===== src/rtl/systolic_feeder.sv =====
// Operand staging and diagonal-skew feeder for the systolic PE array.
// Holds one A and one B matrix and streams them skewed into the array's left and top edges.
module systolic_feeder #(
    parameter int DATA_WIDTH = 32,
    parameter int BUS_WIDTH  = 64
) (
    input  logic                 clk_i,
    input  logic                 rst_i,
    input  logic                 ld_valid_i,
    input  logic                 ld_sel_i,
    input  logic [((BUS_WIDTH/DATA_WIDTH) > 1 ? $clog2(BUS_WIDTH/DATA_WIDTH) : 1)-1:0] ld_row_i,
    input  logic [BUS_WIDTH-1:0] ld_data_i,
    output logic                 ld_ready_o,
    input  logic                 start_i,
    input  logic                 mode_i,
    input  logic                 release_i,
    output logic [BUS_WIDTH-1:0] left_o,
    output logic [BUS_WIDTH-1:0] up_o,
    output logic                 start_bit_o,
    output logic                 mode_bit_o,
    output logic                 done_o,
    output logic                 busy_o
);

    localparam int MAX_DIM = BUS_WIDTH / DATA_WIDTH;
    localparam int ROW_W   = (MAX_DIM > 1) ? $clog2(MAX_DIM) : 1;
    localparam int STEPS   = 3 * MAX_DIM - 2;
    localparam int T_W     = (STEPS > 1) ? $clog2(STEPS) : 1;
    localparam logic [T_W-1:0] T_LAST = T_W'(STEPS - 1);

    typedef enum logic [1:0] {
        S_IDLE,
        S_RUN,
        S_HOLD
    } state_t;

    typedef logic [DATA_WIDTH-1:0] elem_t;

    state_t         state_q, state_d;
    logic [T_W-1:0] t_q, t_d;
    elem_t          a_q [MAX_DIM][MAX_DIM];
    elem_t          a_d [MAX_DIM][MAX_DIM];
    elem_t          b_q [MAX_DIM][MAX_DIM];
    elem_t          b_d [MAX_DIM][MAX_DIM];
    logic [BUS_WIDTH-1:0] left_q, left_d;
    logic [BUS_WIDTH-1:0] up_q, up_d;
    logic           start_bit_q, start_bit_d;
    logic           mode_bit_q, mode_bit_d;
    logic           done_q, done_d;
    logic           busy_q, busy_d;
    logic           ld_ready_q, ld_ready_d;
    logic           lanes_en;

    always_comb begin
        // NOTE: every signal gets a default before any branch so no path can infer a latch.
        state_d     = state_q;
        t_d         = t_q;
        a_d         = a_q;
        b_d         = b_q;
        left_d      = '0;
        up_d        = '0;
        start_bit_d = start_bit_q;
        mode_bit_d  = mode_bit_q;
        done_d      = 1'b0;
        busy_d      = busy_q;
        ld_ready_d  = ld_ready_q;
        lanes_en    = 1'b0;

        unique case (state_q)
            S_IDLE: begin
                if (ld_valid_i) begin
                    // A load wins over a simultaneous start; start must be reasserted.
                    for (int i = 0; i < MAX_DIM; i++) begin
                        if (ld_row_i == ROW_W'(i)) begin
                            for (int j = 0; j < MAX_DIM; j++) begin
                                if (ld_sel_i) b_d[i][j] = ld_data_i[j*DATA_WIDTH +: DATA_WIDTH];
                                else          a_d[i][j] = ld_data_i[j*DATA_WIDTH +: DATA_WIDTH];
                            end
                        end
                    end
                end else if (start_i) begin
                    state_d     = S_RUN;
                    t_d         = '0;
                    start_bit_d = 1'b1;
                    mode_bit_d  = mode_i;
                    busy_d      = 1'b1;
                    ld_ready_d  = 1'b0;
                    lanes_en    = 1'b1;
                end
            end
            S_RUN: begin
                if (t_q == T_LAST) begin
                    state_d    = S_HOLD;
                    mode_bit_d = 1'b0;
                    done_d     = 1'b1;
                end else begin
                    t_d      = t_q + T_W'(1);
                    lanes_en = 1'b1;
                end
            end
            S_HOLD: begin
                if (release_i) begin
                    state_d     = S_IDLE;
                    start_bit_d = 1'b0;
                    busy_d      = 1'b0;
                    ld_ready_d  = 1'b1;
                end
            end
            default: state_d = S_IDLE;
        endcase

        // Registered lanes carry the step being entered, so step 0 shows right after start.
        if (lanes_en) begin
            for (int r = 0; r < MAX_DIM; r++) begin
                for (int k = 0; k < MAX_DIM; k++) begin
                    if (int'(t_d) == r + k) begin
                        left_d[r*DATA_WIDTH +: DATA_WIDTH] = a_q[r][k];
                        up_d[r*DATA_WIDTH +: DATA_WIDTH]   = b_q[k][r];
                    end
                end
            end
        end
    end

    always_ff @(posedge clk_i) begin
        if (rst_i) begin
            state_q     <= S_IDLE;
            t_q         <= '0;
            // NOTE: the operand stores are cleared on reset too, so an aborted run never replays stale data.
            for (int i = 0; i < MAX_DIM; i++) begin
                for (int j = 0; j < MAX_DIM; j++) begin
                    a_q[i][j] <= '0;
                    b_q[i][j] <= '0;
                end
            end
            left_q      <= '0;
            up_q        <= '0;
            start_bit_q <= 1'b0;
            mode_bit_q  <= 1'b0;
            done_q      <= 1'b0;
            busy_q      <= 1'b0;
            ld_ready_q  <= 1'b1;
        end else begin
            // NOTE: non-blocking updates keep every flop sampling pre-edge values.
            state_q     <= state_d;
            t_q         <= t_d;
            a_q         <= a_d;
            b_q         <= b_d;
            left_q      <= left_d;
            up_q        <= up_d;
            start_bit_q <= start_bit_d;
            mode_bit_q  <= mode_bit_d;
            done_q      <= done_d;
            busy_q      <= busy_d;
            ld_ready_q  <= ld_ready_d;
        end
    end

    assign left_o      = left_q;
    assign up_o        = up_q;
    assign start_bit_o = start_bit_q;
    assign mode_bit_o  = mode_bit_q;
    assign done_o      = done_q;
    assign busy_o      = busy_q;
    assign ld_ready_o  = ld_ready_q;

endmodule


===== config.mk =====
export PLATFORM = asap7
export DESIGN_NAME = systolic_feeder
export DESIGN_NICKNAME = d
export VERILOG_FILES = /design/src/rtl/systolic_feeder.sv
export SDC_FILE = /design/constraint.sdc
export NUM_CORES = 1
export LEC_CHECK = 0
export BUFFER_PORTS_ARGS = -buffer_cell BUFx2_ASAP7_75t_R
export CAP_MARGIN = 20
export CORE_MARGIN = 2
export CORE_UTILIZATION = 26
export CORNER = BC
export CTS_BUF_LIST = BUFx4_ASAP7_75t_R
export DETAILED_ROUTE_END_ITERATION = 12
export PLACE_DENSITY = 0.49
export SLEW_MARGIN = 30
export SYNTH_ARGS = -nofsm -noshare
export SYNTH_HDL_FRONTEND = slang
export SYNTH_SLANG_ARGS = --single-unit

===== constraint.sdc =====
# times in ps, capacitances in fF
create_clock -name clk_i -period 274 [get_ports clk_i]
set_input_delay 13.7 -clock clk_i [delete_from_list [all_inputs] [get_ports clk_i]]
set_output_delay 13.7 -clock clk_i [all_outputs]
set_load 2 [all_outputs]

# Word-level counts from Yosys, hierarchy flattened
# Index checks and enable logic that the tools add are counted.
[totals]
reg_bits = 392
out_inout_bits = 133
word_cells = 77
input_bits = 72
[classes]
reduce_logical = 13
muxes = 34
n_addsub = 1
n_bitwise = 4
n_eq_ne = 9
[ops]
columns = ["op", "n"]
rows = [
  ["32-bit 2-to-1 mux", 8],
  ["4-bit AND reduction", 7],
  ["2-bit 2-to-1 mux", 7],
  ["1-bit 2-to-1 mux", 13],
  ["2-bit == test (second input constant)", 4],
  ["2-bit inequality test (second input constant)", 4],
  ["1-bit case mux with 2 select lines", 4],
  ["2-bit case mux with 3 select lines", 1],
  ["2-bit zero test", 2],
  ["1-bit NOT", 4],
  ["2-bit case mux with 2 select lines", 1],
  ["2-bit nonzero test", 2],
  ["2-bit OR reduction", 2],
  ["2-bit by 1-bit adder with 2-bit output (second input constant)", 1],
  ["2-bit by 1-bit == test with 1-bit output (second input constant)", 1],
]

# Depth between registers and ports, before layout
# Gate-level depths: netlist (run 1).
[logic_depth]
word_depth = 6
mapped_depth = 9
mapped_depth_nobuf = 5

# Worst setup path after synthesis (run 1)
# Ideal clock, no wire load.
[synth_path]
kind = "register to register"
startpoint = "register state_q[0]"
endpoint = "register left_q[0], in the netlist left_o[0]"
setup_slack_ps = 73.7
setup_ps = 15.0
stages_incl_launch_ff = 9
n_path_buf = 3
required_time_ps = 259.0
synth_period_minus_slack_ps = 200.3
arrival_ps = 185.2
path_cell_list = "DFFHQNx1 -> INVx4 -> AO21x2 -> AO221x2 -> BUFx3 -> BUFx6f -> BUFx6f -> OAI22x1 -> AND2x2"
[synth_between]
elab_chain_len = 5
word_cells_on_any_way = 10
classes_between = "eq/ne: 2; mux: 4; bitwise: 1; reduce/logical: 3"
[synth_rtl]
columns = ["element", "line", "text"]
rows = [
  ["from (decl)", "39", "state_t state_q, state_d;"],
  ["from (signal assigned)", "145", "state_q <= state_d;"],
  ["2-bit by 1-bit == test with 1-bit output / 2-bit zero test (equally long branches)", "69", "unique case (state_q)"],
  ["2-bit case mux with 2 select lines", "69", ""],
  ["2-bit zero test", "116", "if (int'(t_d) == r + k) begin"],
  ["32-bit 2-to-1 mux (2 in a row)", "116", ""],
  ["to (signal assigned)", "149", "left_q <= left_d;"],
  ["to (decl)", "45", "logic [BUS_WIDTH-1:0] left_q, left_d;"],
]
# Several ways; a longest one is shown, not always the timed one.
# A chain may end at the register's enable or synchronous reset.

# Worst setup path after layout (run 1)
[layout_path]
startpoint = "register state_q[0]"
endpoint = "register up_q[17], in the netlist up_o[17]"
[layout_between]
elab_chain_len = 5
word_cells_on_any_way = 10
classes_between = "eq/ne: 2; mux: 4; bitwise: 1; reduce/logical: 3"
[layout_rtl]
columns = ["element", "line", "text"]
rows = [
  ["2-bit by 1-bit == test with 1-bit output / 2-bit zero test (equally long branches)", "69", ""],
  ["2-bit case mux with 2 select lines", "69", ""],
  ["2-bit zero test", "116", ""],
  ["32-bit 2-to-1 mux (2 in a row)", "116", ""],
  ["to (signal assigned)", "150", "up_q <= up_d;"],
  ["to (decl)", "46", "logic [BUS_WIDTH-1:0] up_q, up_d;"],
]
# Several ways; a longest one is shown, not always the timed one.

==> results.md, run 1 <==
Status:
- The run finished with clean final reports.

Worst setup path:
- The endpoint kind of the worst setup timing path is a flop.
- The largest single stage delay on the critical path is 55 ps.
- Walking the worst path, the cells encountered are INVx4, NAND2x1, AO221x2, BUFx6f, OAI22x1, AND2x2.
- The kind of critical path is reg2reg.
- The maximum fanout along the worst path is 42.
- The worst setup path is launched from a flop.
- The arrival time at the worst endpoint is 329 ps.
- The number of cells on the worst reg-to-reg path is 6.
- The cell with the biggest individual delay on the critical path is DFFHQNx1_ASAP7_75t_R.
- The required time at the endpoint of the critical path is 341 ps.

Clocking:
- TritonCTS built the clock tree.
- The clock reaches the later pin of the worst-skew pair after 77 ps.
- The H-tree level count is 3.
- Once the clock tree was built, the setup fixing pass inserted 0 buffers.
- The cts-stage hold buffer count is 342.
- The root buffer cell is BUFx4_ASAP7_75t_R.
- The post-CTS resize count is 0.
- Clock-pin slew was measured on the worst setup and hold paths at 13 ps.
- The tree built by TritonCTS fans out to 392 sinks.
- The TritonCTS buffer count is 73.
- The maximum buffer depth of the clock tree is 3.

Synth:
- The biggest area contributor in the post-synthesis netlist is DFFHQNx1_ASAP7_75t_R.
- The share of the Yosys chip area taken by registers is 0.506.
- The proportion of netlist area held by the largest area contributor is 0.506.
- Of all flip-flops after synthesis, the portion carrying an async set or reset was 0.
- After synthesis, the mean cell area works out to 0.141 sq um.
- After synthesis the netlist holds a flip-flop and latch count of 392.
- The commonest cells after synthesis are 392 x DFFHQNx1_ASAP7_75t_R, 256 x OA211x2_ASAP7_75t_R, 205 x INVx1_ASAP7_75t_R, 195 x NAND2x1_ASAP7_75t_R, 129 x OA21x2_ASAP7_75t_R.
- Among all cell types in the netlist, the one instantiated most often is DFFHQNx1_ASAP7_75t_R.
- The simple-gate portion of the synthesized area is 0.134.
- The XOR/XNOR share of the synthesized area is 0.
- The synthesized netlist cell count is 1605.
- The cell area after technology mapping is 226 sq um.
- Among all flip-flop cells after synthesis, the most frequent one is DFFHQNx1_ASAP7_75t_R.
- After synthesis, the cell types taking the most area are DFFHQNx1_ASAP7_75t_R 51%, OA211x2_ASAP7_75t_R 13%, NAND2x1_ASAP7_75t_R 7.6%.
- By area, the combinational part of the netlist is dominated by compound AO/OA/AOI/OAI gates.
- The post-synthesis cell type count is 28.
- The number of nets handed over by synthesis was 1677.
- The area share of fa/ha/maj cells after synthesis is 0.
- The synthesis warning total is 1.
- The post-synthesis compound-gate area fraction is 0.262.

Route:
- The detail-routed net length per standard cell is 2.52 um.
- The first TritonRoute pass finished after 4 iterations.
- The post-detailed-route via-to-cell ratio is 6.69.
- The number of remaining DRC errors is 0.
- The remaining antenna violation count is 0.
- The total detailed-routing wirelength is 6170 um.
- Detailed routing inserted a total of 16400 vias.
- After the first detailed-routing iteration, the DRC count stood at 329.

Floorplan:
- The floorplan step defined a die boundary enclosing 0.00112 sq mm.
- The chip height is 33.5 um.
- The starting density of the core is 0.263.
- Measured along the x axis, the die boundary spans 33.5 um.
- The number of cell rows is 108.
- The total I/O pin count is 205.
- The core region is 857 sq um.

Power:
- For this design the static power due to leakage is 175 nW.
- Of the total power, registers draw 0.499.
- Summed over all nets, the switching power comes to 1.19 mW.
- The portion of total power attributed to combinational logic is 0.128.
- Summing internal, switching and leakage power gives 4.70 mW.
- In this run the power density over the cells is 16900 mW/mm^2.
- The share of total power dissipated in the clock network is 0.373.
- Internal power comes to 3.51 mW.
- Of the total power, the share spent switching nets is 0.253.
- VDD sags by at most 3880 uV.

Layout:
- In the final layout, the multi-input gates occupy 89.5 sq um.
- Counting the fill cells in the layout gives 4019.
- The diode insertion count for antenna repair is 0.
- The share of post-route cells with drive strength above 1 is 0.541.
- The post-layout net count is 2203.
- The final non-filler cell area is 278 sq um.
- Relative to the synthesized area, the layout overhead comes to 23.2%.
- The sequential cells in the finished layout cover a total of 114 sq um.
- For this run, the number of standard cells in the final layout without fillers is 2445.

Timing:
- The count of endpoints failing setup in the final report is 0.
- Between clock sinks in the finished design, the worst skew comes to 5.42 ps.
- The final-report max-slew violation count was 0.
- The worst path meets setup with 12.0 ps of slack.
- Dividing the final minimum period by the clock period gives 0.956.
- For the pin with the worst max-slew slack, the measured transition is 227 ps.
- The sum of negative setup slack is 0 ps.
- The time the worst path needs with I/O delays and setup is 262 ps.
- Measured against its own limit, the worst slew margin works out to 0.291.
- The number of endpoints with negative hold slack in the final report is 0.
- Setup repair after global routing left no endpoint under its margin.
- The maximum clock rate is 3820 MHz.

Placement:
- In this run the tool buffered the top-level ports with 204 buffer cells.
- The placer congestion estimate is 0.532.
- Timing analysis after detailed placement gives a worst setup slack of 41.9 ps.
- In this run the cell area measured after placement is 242 sq um.
- The total instance count after detailed placement is 1985.
- The total half-perimeter wirelength after legalization and detailed placement is 4000 um.

Global route:
- The pin count of the biggest net entering global routing is 103.
- For this run the aggregate overflow at the end of global routing stands at 0.
- The number of global-route vias before repair came to 15400.
- For this run, the total global-route usage over all layers was measured as 0.0648.
- The global-route wire length before repair is 9090 um.

Worst hold path:
- The worst min-delay path category is in2reg.
- The depth of the worst hold-timing path is 6.

Job:
- The tool flagged a number of max-cap violations equal to 0.
-- routing by layer --
metal,part of all wire,global-route usage,routed length (um),vias up
M1,-,-,-,6427
M2,0.44,0.160,2730,8904
M3,0.43,0.116,2660,808
M4,0.084,0.0204,518,225
M5,0.042,0.0218,262,0
M6,0,0,0,0
M7,0,0,0,-
-- layout by cell type, fill, tap and decap left out, types with 2 or more instances in the layout --
cell / Yosys / final
OR3x2_ASAP7_75t_R: 2 / 2
AO21x1_ASAP7_75t_R: 65 / 65
DFFHQNx1_ASAP7_75t_R: 392 / 392
BUFx6f_ASAP7_75t_R: 23 / 24
INVx2_ASAP7_75t_R: 0 / 9
NOR2x1_ASAP7_75t_R: 66 / 66
INVx3_ASAP7_75t_R: 0 / 3
BUFx3_ASAP7_75t_R: 28 / 22
OAI22x1_ASAP7_75t_R: 64 / 64
OA21x2_ASAP7_75t_R: 129 / 129
NAND2x1_ASAP7_75t_R: 195 / 194
AND4x2_ASAP7_75t_R: 2 / 2
AOI21x1_ASAP7_75t_R: 2 / 2
OA211x2_ASAP7_75t_R: 256 / 256
AND2x2_ASAP7_75t_R: 66 / 66
OR3x4_ASAP7_75t_R: 1 / 3
AND3x1_ASAP7_75t_R: 5 / 4
NAND2x2_ASAP7_75t_R: 2 / 3
BUFx2_ASAP7_75t_R: 82 / 546
AO32x1_ASAP7_75t_R: 2 / 2
BUFx4_ASAP7_75t_R: 0 / 107
INVx1_ASAP7_75t_R: 205 / 204
-- metrics by stage --
stage	hold WS, ps	utilization
floorplan	8.43	-
global placement	30.0	0.282
detailed placement	30.2	0.282
CTS	0.956	0.325
global route	1.17	0.325
finish	9.15	0.325
-- path summary, 6_finish.rpt --
| check | from | endpoint | slack [ps] |
|---|---|---|---|
| max reg2reg | state_q[0]$_SDFFE_PP0P_ | up_o[17]$_SDFF_PP0_ | 12 |
| min | ld_data_i[18] | a_q[50]$_SDFFE_PP0P_ | 9 |
| max | state_q[0]$_SDFFE_PP0P_ | up_o[17]$_SDFF_PP0_ | 12 |
| min reg2reg | a_q[104]$_SDFFE_PP0P_ | left_o[8]$_SDFF_PP0_ | 45 |
-- sequential cells by signal (all words and copies together), names as in the netlist --
signal / count
b_q: 128
ld_ready_o: 1
done_o: 1
state_q: 2
t_q: 2
busy_o: 1
up_o: 64
left_o: 64
a_q: 128
mode_bit_o: 1
-- area by class of cell --
type	count	area share
Timing Repair Buffer	593	0.164
Clock buffer	107	0.0393
Tap cell	271	0.0284
Multi-Input combinational cell	865	0.322
Clock inverter	11	0.00241
Sequential cell	392	0.411
Inverter	206	0.0327
-- worst max-delay path: cells and delay by family (launching register included) --
kind	cells	cell delay, ps
DFF	1	55
buffers and inverters	2	35
AOI/OAI and AO/OA	2	70
and+or+nand+nor	2	40
-- power by group through the flow --
stage               combinational (mW)  sequential [mW]  clock (mW)
floorplan                        0.411             2.40           0
global placement                 0.495             2.41           0
detailed placement               0.497             2.41           0
CTS                              0.605             2.34        1.78
global route                     0.634             2.34        1.86
finish                           0.601             2.34        1.75
-- cell families after synthesis --
kind of cell,count (synthesis)
flops,392
compound gates,523
buf+inv,348
simple gates,342
Power figures use the tool's default switching activity.
==> run 2: changes to the inputs <==
- CTS_BUF_LIST: BUFx4_ASAP7_75t_R -> unset
==> run 2 against run 1 <==
Compared with the run above:
- maximum frequency down 2.5%
- sequential cell count unchanged
- global-route usage down 0.20 points
- sequential share of layout area up 0.55 points
- clock power about the same
- clock skew up 1.8 ps
- first-iteration DRC count up 21%
==> results.md, run 2 (synthesis gave the netlist of run 1 again) <==
Layout:
- The diode insertion count for antenna repair is 0.
- Measured on the finished design, the core utilization comes to 0.320.
- The leading cell type in the layout, fill and taps excluded is BUFx2_ASAP7_75t_R.
- The final non-filler cell area is 274 sq um.
- The largest registers in the layout are a_q (128), b_q (128).
- After the last flow step, the layout net total stands at 2130.
- In the layout the commonest cells are 526 x BUFx2_ASAP7_75t_R, 391 x DFFHQNx1_ASAP7_75t_R, 256 x OA211x2_ASAP7_75t_R.
- The share of post-route cells with drive strength above 1 is 0.520.
- The area growth from synthesis to layout is 21.6%.

Timing:
- The slew at the pin closest to its max-slew limit is 239 ps.
- The maximum clock rate is 3720 MHz.
- After routing, the total negative slack on setup checks comes to 0 ps.
- The worst path needs 269 ps of the cycle, external delays included.
- Setup violations remaining at the end of the flow were counted as 0.
- The number of endpoints with negative hold slack in the final report is 0.
- The final-layout worst hold slack is 4.36 ps.
- The clock skew after layout is 7.18 ps.
- Setup repair after global routing left no endpoint under its margin.
- The worst pin sits at a relative slew slack of 0.255.
- The final-report max-slew violation count is 0.
- The part of the cycle the worst path needs is 0.981.

Clocking:
- TritonCTS built the clock tree.
- Counting the buffers created by CTS gives 22.
- The clock-pin slew of the registers on the worst-case setup and hold paths is 15 ps.
- CTS built an H-tree with a depth of 1.
- The clock latency on the worst-skew pair is 72 ps.
- The longest clock path from root to sink contains 3 buffers.
- Counting every sink on the clock net gives 392.
- The tree is rooted in a BUFx8_ASAP7_75t_R.

Global route:
- The number of global-route vias before repair is 14800.
- In the global route stage, M3 resource usage came out at 0.117.
- In the global route stage, M4 resource usage came out at 0.0150.
- The global-route wire length before repair is 8910 um.
- The most used routing layer is M2.
- The global route total overflow is 0.
- The pin count of the biggest net entering global routing is 103.
- The global-route track usage on M2 is 0.159.
- The total track usage is 0.0628.

Route:
- In the detailed route, the total length drawn on M4 is 444 um.
- For this block, wires on M2 add up to 2720 um.
- Dividing the detail-routed wire length by the instance count gives 2.59 um.
- The first-pass iteration count of the detailed router is 4.
- In the detailed route, the total length drawn on M3 is 2670 um.
- The total detailed-routing wirelength is 6060 um.
- The number of remaining DRC errors is 0.
- The post-detailed-route via-to-cell ratio is 6.76.
- The vias after detailed routing is 15800.
- The first routing iteration left 397 violations.
- Once detail routing completed, the nets flagged for antenna violations numbered 0.

Worst hold path:
- In this run the worst hold path is classified as in2reg.
- The worst hold path was traced through 5 stages.

Worst setup path:
- Along the worst path, the maximum fanout reaches 42.
- The kind of critical path is reg2reg.
- The number of cells on the worst reg-to-reg path is 6.
- The kind of launch point of the worst setup path is a flop.
- The endpoint kind of the worst setup timing path is a flop.
- At the worst endpoint, the arrival time is 329 ps.
- At the worst endpoint, the required time is 334 ps.

Floorplan:
- The total I/O pin count is 205.
- The chip height is 33.5 um.
- The die boundary width is 33.5 um.
- The number of cell rows is 108.
- The starting density of the core is 0.263.
- The floorplan step defined a core boundary enclosing 857 sq um.
- The area enclosed by the die boundary is 0.00112 sq mm.

Placement:
- The number of buffer cells added on primary ports is 204.
- The area of placed instances is 242 sq um.
- The congestion estimate from routability-driven global placement came to 0.532.
- The total half-perimeter wirelength after legalization and detailed placement is 4000 um.

Status:
- The flow ran to the end, and the final reports show no timing, DRC or antenna violations.

Job:
- The count of maximum capacitance violations is 0.

Power:
- The reported leakage power is 175 nW.
- For this design the ratio of total power to cell area is 17000 mW/mm^2.
- The worst-case IR drop observed on VDD is 6060 uV.
## run 2: path summary, 6_finish.rpt
path                                       startpoint                    end  slack, ps
worst max register to register      t_q[0]$_SDFF_PP0_    up_o[13]$_SDFF_PP0_          5
worst min register to register  a_q[101]$_SDFFE_PP0P_   left_o[5]$_SDFF_PP0_         45
worst min-delay path                     ld_data_i[9]  a_q[105]$_SDFFE_PP0P_          4
worst max-delay path                t_q[0]$_SDFF_PP0_    up_o[13]$_SDFF_PP0_          5
## run 2: metal layers
layer  vias up  part of all wire
M6           0                 0
M4         165             0.073
M1        6254                 -
M2        8674              0.45
M7           -                 0
M5           2             0.037
M3         746              0.44
## run 2: cell type report
| class | instances | area [sq um] |
|---|---|---|
| Clock buffer | 34 | 8.92 |
| Clock inverter | 6 | 0.612 |
| Fill cell | 3919 | 582 |
| Inverter | 206 | 9.08 |
| Multi-Input combinational cell | 865 | 89.5 |
| Sequential cell | 392 | 114 |
| Tap cell | 271 | 7.90 |
| Timing Repair Buffer | 571 | 44.1 |
## run 2: per-stage QoR
step | worst slack, ps | std cells | total power, mW
floorplan | 73.7 | 1605 | 2.81
global placement | 43.2 | 1985 | 2.90
detailed placement | 41.9 | 1985 | 2.91
CTS | 30.8 | 2343 | 4.70
global route | 0.648 | 2345 | 4.79
finish | 5.19 | 2345 | 4.67
## run 2: timing repair
action	CTS	global route
hold buffers	318	2
endpoints found under the hold margin	263	5
endpoints found under the setup margin	0	6
setup buffers	0	0
resized for setup	0	1
## run 2: power by group
part | internal, mW | leakage [nW] | switching (mW) | total (mW)
clock network | 0.926 | 9.27 | 0.812 | 1.74
registers | 2.28 | 64.3 | 0.0618 | 2.34
logic | 0.292 | 101 | 0.302 | 0.594
total | 3.49 | 175 | 1.18 | 4.67
## run 2: worst max-delay path, cell delays in order (launching register included)
cell,delay (ps)
DFFHQNx1_ASAP7_75t_R,57
INVx1_ASAP7_75t_R,15
AND2x2_ASAP7_75t_R,18
AO221x2_ASAP7_75t_R,31
BUFx6f_ASAP7_75t_R,24
OAI22x1_ASAP7_75t_R,29
AND2x2_ASAP7_75t_R,21
